**src/rtl/ev_multi_motor_ctrl.sv**
```systemverilog
// ev_multi_motor_ctrl: NCH-channel motor controller with slew-limited speed ramps, PWM, thermal derating
// Ports: clk, rst (sync, active high); en system power; cmd_valid/cmd_ready/cmd_ch/cmd_accel/cmd_brake
//   command handshake; cmd_err bad-channel pulse; pwm_out, speed_out, at_target, overheat per channel.
module ev_multi_motor_ctrl #(
  parameter int NCH       = 2,
  parameter int CMD_W     = 4,
  parameter int DUTY_W    = 8,
  parameter int SCALE_SH  = 4,
  parameter int RAMP_DIV  = 16,
  parameter int RAMP_STEP = 4,
  parameter int TEMP_W    = 7,
  parameter int T_AMB     = 25,
  parameter int T_TRIP    = 85,
  parameter int T_CLEAR   = 75,
  parameter int T_LOAD    = 50,
  parameter int T_DIV     = 1024
) (
  input  logic                     clk,
  input  logic                     rst,
  input  logic                     en,
  input  logic                     cmd_valid,
  output logic                     cmd_ready,
  input  logic [2:0]               cmd_ch,
  input  logic [CMD_W-1:0]         cmd_accel,
  input  logic [CMD_W-1:0]         cmd_brake,
  output logic                     cmd_err,
  output logic [NCH-1:0]           pwm_out,
  output logic [NCH*DUTY_W-1:0]    speed_out,
  output logic [NCH-1:0]           at_target,
  output logic [NCH-1:0]           overheat
);
  localparam int RW = $clog2(RAMP_DIV + 1);
  localparam int TW = $clog2(T_DIV + 1);
  localparam logic [DUTY_W-1:0] DMAX  = '1;
  localparam logic [DUTY_W-1:0] PMAX  = DMAX - 1'b1;
  localparam logic [DUTY_W-1:0] STEP  = DUTY_W'(RAMP_STEP);
  localparam logic [DUTY_W-1:0] LOAD  = DUTY_W'(T_LOAD);
  localparam logic [TEMP_W-1:0] TMAX  = '1;
  localparam logic [TEMP_W-1:0] TAMB  = TEMP_W'(T_AMB);
  localparam logic [TEMP_W-1:0] TTRIP = TEMP_W'(T_TRIP);
  localparam logic [TEMP_W-1:0] TCLR  = TEMP_W'(T_CLEAR);
  localparam logic [RW-1:0]     RLAST = RW'(RAMP_DIV - 1);
  localparam logic [TW-1:0]     TLAST = TW'(T_DIV - 1);

  typedef enum logic [1:0] {IDLE, RUN, DERATE} state_e;

  state_e              state_q  [NCH];
  state_e              state_d  [NCH];
  logic [DUTY_W-1:0]   target_q [NCH];
  logic [DUTY_W-1:0]   target_d [NCH];
  logic [DUTY_W-1:0]   speed_q  [NCH];
  logic [DUTY_W-1:0]   speed_d  [NCH];
  logic [DUTY_W-1:0]   duty_q   [NCH];
  logic [DUTY_W-1:0]   duty_d   [NCH];
  logic [TEMP_W-1:0]   temp_q   [NCH];
  logic [TEMP_W-1:0]   temp_d   [NCH];
  logic [DUTY_W-1:0]   eff      [NCH];
  logic [RW-1:0]       rcnt_q, rcnt_d;
  logic [TW-1:0]       tcnt_q, tcnt_d;
  logic [DUTY_W-1:0]   pcnt_q, pcnt_d;
  logic                cmd_err_q, cmd_err_d;
  logic                acc, rtick, ttick;
  logic [DUTY_W:0]     raw_w;
  logic [DUTY_W-1:0]   raw;

  function automatic logic [DUTY_W-1:0] ramp_f(input logic [DUTY_W-1:0] s, input logic [DUTY_W-1:0] e);
    return e > s ? (e - s > STEP ? s + STEP : e) : (s - e > STEP ? s - STEP : e);
  endfunction

  assign cmd_ready = en & ~rst;
  assign cmd_err   = cmd_err_q;

  always_comb begin
    acc       = cmd_valid & cmd_ready;
    rtick     = rcnt_q == RLAST;
    ttick     = tcnt_q == TLAST;
    rcnt_d    = rtick ? '0 : rcnt_q + 1'b1;
    tcnt_d    = ttick ? '0 : tcnt_q + 1'b1;
    pcnt_d    = pcnt_q == PMAX ? '0 : pcnt_q + 1'b1;
    cmd_err_d = acc && ({1'b0, cmd_ch} >= 4'(NCH));
    raw_w     = cmd_accel > cmd_brake ? (DUTY_W+1)'(cmd_accel - cmd_brake) << SCALE_SH : '0;
    raw       = raw_w[DUTY_W] ? DMAX : raw_w[DUTY_W-1:0];
    state_d   = state_q;
    target_d  = target_q;
    speed_d   = speed_q;
    duty_d    = duty_q;
    temp_d    = temp_q;
    eff       = target_q;
    pwm_out   = '0;
    speed_out = '0;
    at_target = '0;
    overheat  = '0;
    for (int k = 0; k < NCH; k++) begin
      eff[k]      = state_q[k] == DERATE ? target_q[k] >> 1 : target_q[k];
      state_d[k]  = !en ? IDLE :
                    state_q[k] == IDLE ? RUN :
                    (state_q[k] == RUN && temp_q[k] >= TTRIP) ? DERATE :
                    (state_q[k] == DERATE && temp_q[k] <= TCLR) ? RUN : state_q[k];
      target_d[k] = !en ? '0 : (acc && cmd_ch == 3'(k)) ? raw : target_q[k];
      speed_d[k]  = !en ? '0 : rtick ? ramp_f(speed_q[k], eff[k]) : speed_q[k];
      // Duty is loaded on the wrap so a whole period (counter 0..PMAX) uses one value
      duty_d[k]   = pcnt_q == PMAX ? speed_q[k] : duty_q[k];
      temp_d[k]   = !ttick ? temp_q[k] :
                    speed_q[k] > LOAD ? (temp_q[k] == TMAX ? temp_q[k] : temp_q[k] + 1'b1) :
                    temp_q[k] > TAMB ? temp_q[k] - 1'b1 : temp_q[k];
      pwm_out[k]  = state_q[k] != IDLE && pcnt_q < duty_q[k];
      at_target[k] = state_q[k] != IDLE && speed_q[k] == eff[k];
      overheat[k] = state_q[k] == DERATE;
      speed_out[k*DUTY_W +: DUTY_W] = speed_q[k];
    end
  end

  always_ff @(posedge clk) begin
    if (rst) begin
      rcnt_q    <= '0;
      tcnt_q    <= '0;
      pcnt_q    <= '0;
      cmd_err_q <= 1'b0;
      for (int k = 0; k < NCH; k++) begin
        state_q[k]  <= IDLE;
        target_q[k] <= '0;
        speed_q[k]  <= '0;
        duty_q[k]   <= '0;
        temp_q[k]   <= TAMB;
      end
    end else begin
      rcnt_q    <= rcnt_d;
      tcnt_q    <= tcnt_d;
      pcnt_q    <= pcnt_d;
      cmd_err_q <= cmd_err_d;
      state_q   <= state_d;
      target_q  <= target_d;
      speed_q   <= speed_d;
      duty_q    <= duty_d;
      temp_q    <= temp_d;
    end
  end
endmodule

```
**config.mk**
```make
export PLATFORM = ihp-sg13g2
export DESIGN_NAME = ev_multi_motor_ctrl
export DESIGN_NICKNAME = d
export VERILOG_FILES = /design/src/rtl/ev_multi_motor_ctrl.sv
export SDC_FILE = /design/constraint.sdc
export NUM_CORES = 1
export LEC_CHECK = 0
export ABC_AREA = 1
export BUFFER_PORTS_ARGS = -buffer_cell sg13g2_buf_2
export CORE_MARGIN = 24
export CORE_UTILIZATION = 55
export DETAILED_ROUTE_END_ITERATION = 7
export PLACE_DENSITY = 0.83
export SYNTH_ARGS = -nofsm -noshare
export SYNTH_HDL_FRONTEND = slang
export SYNTH_SLANG_ARGS = --single-unit
```
**constraint.sdc**
```tcl
create_clock -name clk -period 2.19 [get_ports clk]
set_input_delay 0.5475 -clock clk [delete_from_list [all_inputs] [get_ports clk]]
set_output_delay 0.5475 -clock clk [all_outputs]
set_load 0.01 [all_outputs]
```
# Word level (Yosys, flattened, before mapping)
# Cells that the tools add are included.
dict set report totals {
  register_bits 91
  input_bits 15
  out_inout_bits 24
  wordCells 120
}
dict set report op_classes {
  n_addsub 16
  magnitude_cmp 18
  n_eq_ne 14
  n_mux 22
  bitwise 4
  reduce_logical 30
}
# operator n
set ops {}
lappend ops {{two-way mux 8 bit} 9}
lappend ops {{two-way mux 7 bit} 6}
lappend ops {{> comparator 8 x 3 -> 1 bit (second input constant)} 4}
lappend ops {{subtractor 8 bit} 4}
lappend ops {{adder 8 x 3 -> 8 bit (second input constant)} 2}
lappend ops {{equality test 8 bit} 2}
lappend ops {{> comparator 8 x 6 -> 1 bit (second input constant)} 2}
lappend ops {{> comparator 8 bit} 2}
lappend ops {{< comparator 8 bit} 2}
lappend ops {{subtractor 8 x 3 -> 8 bit (second input constant)} 2}
lappend ops {{adder 7 x 1 -> 7 bit (second input constant)} 2}
lappend ops {{equality test 7 bit (second input constant)} 2}
lappend ops {{greater-or-equal comparator 7 bit (second input constant)} 2}
lappend ops {{> comparator 7 x 5 -> 1 bit (second input constant)} 2}
lappend ops {{less-or-equal comparator 7 bit (second input constant)} 2}
lappend ops {{subtractor 7 x 1 -> 7 bit (second input constant)} 2}
lappend ops {{nonzero test 2 bit} 6}
lappend ops {{adder 11 x 1 -> 11 bit (second input constant)} 1}
lappend ops {{equality test 11 x 10 -> 1 bit (second input constant)} 1}
lappend ops {{logical AND 1 bit} 11}
lappend ops {{two-way mux 9 bit} 1}
lappend ops {{adder 8 x 1 -> 8 bit (second input constant)} 1}
lappend ops {{equality test 8 bit (second input constant)} 1}
lappend ops {{two-way mux 2 bit} 4}
lappend ops {{18 further kinds} 31}

# Logic depth before layout (Yosys ltp)
# Gate-level depths: netlist (run 1).
dict set report depth {
  depth_word 6
  mapped_depth 19
  mapped_depth_nobuf 19
}

# Worst setup path before layout (run 1)
# No wires, ideal clock.
dict set report synth_timing {
  path_type {input -> output}
  start {input port rst}
  end {output port cmd_ready}
  arrival_time_ps 1123
  required_time_ps 1642
  setup_slack_ps 520
  stages 5
  n_path_buf 2
  path_cell_list {buf_1 > inv_2 > nand2_1 > inv_1 > buf_1}
}
dict set report synth_between {
  elab_chain_cells 2
}
# item line
set synth_rtl {}
lappend synth_rtl {{from (decl)} 19} ;# input logic rst,
lappend synth_rtl {{inverter 1 bit} 70} ;# assign cmd_ready = en & ~rst;
lappend synth_rtl {{bitwise AND 1 bit} 70}
lappend synth_rtl {{to (decl)} 22} ;# output logic cmd_ready,
# No other way between the ends.

# Worst setup path in the final report (run 1)
dict set report layout_timing {
  start {register state_q[0] (netlist bit)}
  end {output port at_target[1]}
}
dict set report layout_between {
  elab_chain_cells 4
  elab_cells_between_ends 5
  classes_between {eq/ne (2); mux (1); reduce/logical (2)}
}
# item line
set layout_rtl {}
lappend layout_rtl {{from (decl)} 47} ;# state_e state_q [NCH];
lappend layout_rtl {{from (signal assigned)} 131} ;# state_q <= state_d;
lappend layout_rtl {{equality test 2 bit} 94} ;# eff[k] = state_q[k] == DERATE ? target_q[k] >> 1 : target_q[k];
lappend layout_rtl {{two-way mux 8 bit} 94}
lappend layout_rtl {{equality test 8 bit} 107} ;# at_target[k] = state_q[k] != IDLE && speed_q[k] == eff[k];
lappend layout_rtl {{logical AND 1 bit *} 107}
lappend layout_rtl {{to (decl)} 29} ;# output logic [NCH-1:0] at_target,
# Every way passes the cells marked *; elsewhere a longest branch is shown, timed or not.

==> results of run 1 <==
[where the power goes]
part           internal, uW  switching [uW]  total [uW]
clock network           556             368         925
logic                  30.7            66.5        97.3
registers              1850            6.78        1860
[final cells by class]
class,count,share of cell area
clock buffers,17,0.0376
clock inverters,5,0.00261
inverters,99,0.0538
multi-input cells,514,0.448
flip-flops and latches,75,0.353
tie cells,79,0.0550
repair buffers,61,0.0501
[flip-flops by register name (all words and copies together) (netlist names)]
signal,count
cmd_err,1
duty_q,12
pcnt_q,8
rcnt_q,5
speed_out,12
state_q,4
target_q,8
tcnt_q,11
temp_q,14
[timing repair]
action / 4_1_cts / 5_1_grt
endpoints found under the setup margin: 2 / 2
gates cloned: 0 / 0
setup buffers: 3 / 8
gates resized for setup: 3 / 14
pin swaps: 1 / 4
[per-stage QoR]
step	hold WS [ns]	utilization	setup WS [ns]
6_report	0.272	0.649	0.0597
3_3_place_gp	0.255	0.614	0.365
4_1_cts	0.269	0.642	0.00937
5_1_grt	0.288	0.649	-0.0718
2_1_floorplan	0.245	-	0.520
3_5_place_dp	0.258	0.614	0.273
[worst reg2reg max path: stages (launching register included)]
cell	delay (ns)
dfrbpq_1	0.27
nor2_1	0.22
nor3_1	0.08
nand2b_1	0.25
inv_1	0.19
nand2_1	0.13
a21oi_1	0.14
nand2_1	0.12
nand3_1	0.06
nand3_1	0.12
nand2_1	0.06
nand2_1	0.05
nor2_1	0.05
[how the worst max path moves through the flow]
stage	cells after the start	startpoint	to	slack, ns
floorplan	5	rst	cmd_ready	0.52
global placement	11	state_q[0]	at_target[1]	0.37
detailed placement	11	state_q[0]	at_target[1]	0.27
CTS	14	state_q[0]	at_target[1]	0.009
global route	11	state_q[0]	at_target[1]	-0.07
finish	11	state_q[0]	at_target[1]	0.06
[logic make-up after synthesis]
family          share of synthesized area
simple gates                        0.303
other cells                       0.00159
flops                               0.403
compound gates                      0.157
buf+inv                            0.0888
xor+xnor                           0.0462
[cell usage in the layout (no fill, tap or decap), types with 14 or more instances in the layout]
cell type	synthesis	layout
nand3_1	29	29
nor2_1	94	90
buf_1	19	25
inv_1	93	96
xnor2_1	27	27
nor2b_1	14	14
nand2_1	114	111
dfrbpq_1	75	73
buf_8	2	17
nor3_1	23	23
buf_2	3	35
tiehi	1	75
a21oi_1	67	66
nand2_2	14	17
o21ai_1	67	67
[layer usage]
metal / global-route usage / share of wire / wire length [um] / up-vias
Metal1: - / - / - / 2557
Metal3: 0.120 / 0.43 / 7460 / 173
Metal2: 0.192 / 0.51 / 8870 / 2160
Metal5: 0 / 0.00041 / 7 / -
Metal4: 0.00173 / 0.052 / 900 / 2
==> reports/results.ini, run 1 <==
[setup_path]
critical_path.cell_chain=inv_4, nand2_2, buf_8, o21ai_1, nor2_2, nor4_2, nand2_2, nor2_2, inv_2, a21oi_2, buf_2
path_buf_inv=4
r2r_slack_ns=0.34
slowest_delay_ns=0.19
path_class=reg -> out
cp_slowest_cell=dfrbpq_2
cp-start-kind=flop
end_kind=output port
timing.rr.end=temp_q[13]
worst_ep_required_time_ns=1.64
worstPathMaxFanout=6
ff2ff_path_depth=12
critPathArrivalTime_ns=1.58
rr_startpoint=speed_out[2]
cpLargestDelayFamily=simple AND/OR/NAND/NOR gates

[floorplan]
core.rowCount=33
ioPinCount=39
die-height_um=177
tap_cells=0
dieArea_um2=31200
core_um2=16000
die_w_um=177
start_util=0.568

[cells_and_area]
syn_to_final_growth_pct=14.3
multiInputGateArea_um2=4670
drive_gt1_frac=0.119
final_nets=862
num_antenna_cells=0
fin_cells=850
fin_area_um2=10400
seqCellArea_um2=3680
fill_cells=845

[clock_network]
htreeDepth=4
path_clk_slew_ns=0.03
cts_tree=done
clock_latency_ns=0.33
hold_buffers=0
cts.sinks=75
clk_path_buf_depth=2
root_buffer=buf_4
numCtsBuffers=17

[hold_path]
hp-class=reg -> reg
hp-start=rcnt_q[0]
holdPathEnd=rcnt_q[0]
holdPathStages=1

[detailed_routing]
totalWireLength_um=17200
wl_per_cell_um=20.3
first_pass_iters=5
via_per_inst=5.76
vias=4892
drt_iter0_drc=299
drc=0
ant_nets=0

[status]
violations=max-fanout violations
status=finished, violations left

[yosys]
yosysTopAreaCellShare=0.403
synthDistinctLibCells=33
syn_area_um2=9120
ys_ff_latch=75
synth_flop_cell=dfrbpq_1
synth_common_cells=nand2_1, nor2_1, inv_1
seq_area_frac_synth=0.403
ys.warnings.count=1
yosysTopAreaCell=dfrbpq_1
syn_inst=717
synth.most_common_cell=nand2_1
synth_area_leaders=dfrbpq_1, nand2_1, nor2_1
synth_area_per_cell_um2=12.7

[global_routing]
grt_usage=0.0763
grt_start_max_net_pins=17
grt_pass1_wl_um=28000
globalRouteOverflowTotal=0
antenna_found_initial=0
grt_pass1_vias=4724

[timing]
timing.final.crit_share=0.973
drv_fanout=1
tns_ns=0
final_max_slew_viol_count=0
fmax_mhz=469
rsz0062_at_grt=true
slew-limit-headroom=0.843
skew_ns=0.00393
period_minus_slack_ns=2.13
setup_violations=0
hold_viol_final=0
worstMarginPinSlew_ns=0.393

[placed_design]
placedCellCount=817
place_congestion=0.539
portBuffers=34
placedInstanceArea_um2=9840
hpwl_um=13700

[power_and_ir_drop]
design_power_total_uw=2880
ir_drop_uv=4030
p_leak_uw=0.396
p_per_area_nw_per_um2=276

[run]
cap_violations=0

Note: power is estimated with default switching activity, not from simulation.
==> run 2, diff against run 1 <==
CORE_UTILIZATION = 50   (was 55)
PLACE_DENSITY = 0.77   (was 0.83)
==> reports/results.ini, run 2 (synthesized netlist as in run 1, its figures left out) <==
[timing]
fmax_mhz=479
final_max_slew_viol_count=0
hold_viol_final=0
rsz0062_at_grt=true
timing.final.crit_share=0.954
drv_fanout=1
period_minus_slack_ns=2.09
slew-limit-headroom=0.852
skew_ns=0.00605
worstMarginPinSlew_ns=0.372
setup_violations=0
tns_ns=0

[placed_design]
place_congestion=0.524
hpwl_um=13500
placedInstanceArea_um2=9850
portBuffers=34

[setup_path]
path_class=reg -> out
timing.rr.end=temp_q[13]
cpLargestDelayFamily=simple AND/OR/NAND/NOR gates
critPathArrivalTime_ns=1.54
cp_slowest_cell=dfrbpq_2
cp-start-kind=flop
end_kind=output port
worst_ep_required_time_ns=1.64
rr_startpoint=speed_out[5]
slowest_delay_ns=0.20
ff2ff_path_depth=13
r2r_slack_ns=0.38
path_buf_inv=7
worstPathMaxFanout=5
critical_path.cell_chain=inv_4, nand2_2, buf_1, inv_2, nand2_1, nand2_2, inv_2, nor2_2, nor2_2, inv_2, nor2_2, nand2_2, nor2_2, inv_2, a21oi_2, buf_2

[floorplan]
dieArea_um2=33500
die_w_um=183
tap_cells=0
die-height_um=183
start_util=0.511
ioPinCount=39
core.rowCount=35
core_um2=17800

[cells_and_area]
mostFrequentLayoutCells=nand2_1, inv_1, nor2_1
fin_area_um2=10400
top_register=temp_q
final_common_cell=nand2_1
largest_reg_flops=14
final_nets=864
fill_cells=1004
num_antenna_cells=0
syn_to_final_growth_pct=14.6
drive_gt1_frac=0.124
fin_util=0.585

[clock_network]
path_clk_slew_ns=0.03
clk_path_buf_depth=2
root_buffer=buf_4
hold_buffers=0
htreeDepth=4
cts_tree=done
cts.sinks=75
clock_latency_ns=0.33
numCtsBuffers=17

[detailed_routing]
wl_metal2_um=8480
first_pass_iters=5
drc=0
wl_metal4_um=998
ant_nets=0
totalWireLength_um=17100
vias=4815
drt_iter0_drc=308
wl_per_cell_um=20.0
dr_wl_metal3_um=7550
via_per_inst=5.65

[global_routing]
grt_pass1_vias=4656
grt_usage=0.0699
top_usage_layer=Metal2
grt_pass1_wl_um=27600
grt_start_max_net_pins=17
grtUsagemetal3=0.111
antenna_found_initial=0
use_metal4=0.00388
use_metal2=0.171
globalRouteOverflowTotal=0

[status]
violations=max-fanout violations
status=finished, violations left

[power_and_ir_drop]
p_per_area_nw_per_um2=276
ir_drop_uv=6320
p_leak_uw=0.506

[hold_path]
hp-start=rcnt_q[0]
hp-class=reg -> reg
holdPathStages=1
holdPathEnd=rcnt_q[0]

[run]
cap_violations=0

## run 2: cell types whose count changed in the layout (fill, tap and decap cells not counted), sizes merged
cell  previous run  this run
buf             78        80
## run 2: area by class of cell
type / count / area [um^2] / area share
Multi-Input combinational cell: 514 / 4680 / 0.448
Sequential cell: 75 / 3680 / 0.352
Tie cell: 79 / 573 / 0.0549
Inverter: 99 / 559 / 0.0535
Timing Repair Buffer: 63 / 537 / 0.0514
Clock buffer: 17 / 392 / 0.0375
Clock inverter: 5 / 27.2 / 0.00261
## run 2: worst register-to-register path: cells and delay by family (launching register included)
kind	cells	stage delay (ns)
simple gates	10	0.96
flops	1	0.30
compound gates	2	0.25
buf+inv	1	0.20
## run 2: worst max-delay path by stage
stage	start	end	slack, ns	cells after the start
2_1_floorplan	rst	cmd_ready	0.52	5
3_3_place_gp	state_q[0]	at_target[1]	0.38	11
3_5_place_dp	state_q[0]	at_target[1]	0.31	11
4_1_cts	state_q[0]	at_target[1]	0.01	11
5_1_grt	state_q[0]	at_target[1]	-0.03	11
6_report	state_q[0]	at_target[1]	0.10	16
## run 2: repair_timing
action / in CTS / in global routing
setup buffers: 3 / 9
gates resized for setup: 0 / 21
pin swaps: 2 / 8
endpoints found under the hold margin: 0 / 0
setup endpoints to repair: 2 / 2
## run 2: routing by layer
| layer | share of wire | vias up |
|---|---|---|
| Metal1 | - | 2556 |
| Metal2 | 0.50 | 2082 |
| Metal3 | 0.44 | 175 |
| Metal4 | 0.059 | 2 |
| Metal5 | 0.0014 | - |
## run 2: report_power, final
part | total [uW] | internal [uW] | switching [uW]
combinational | 96.9 | 30.2 | 66.7
clock | 928 | 557 | 371
sequential | 1860 | 1850 | 6.67
## run 2: per-stage QoR
stage	worst slack [ns]	instances	total power, uW	hold slack, ns
final	0.101	852	2880	0.284
after floorplan	0.520	794	1940	0.245
after detailed placement	0.309	818	1970	0.274
after CTS	0.0114	843	2900	0.284
after global placement	0.378	818	1970	0.255
after global routing	-0.0314	852	2980	0.305
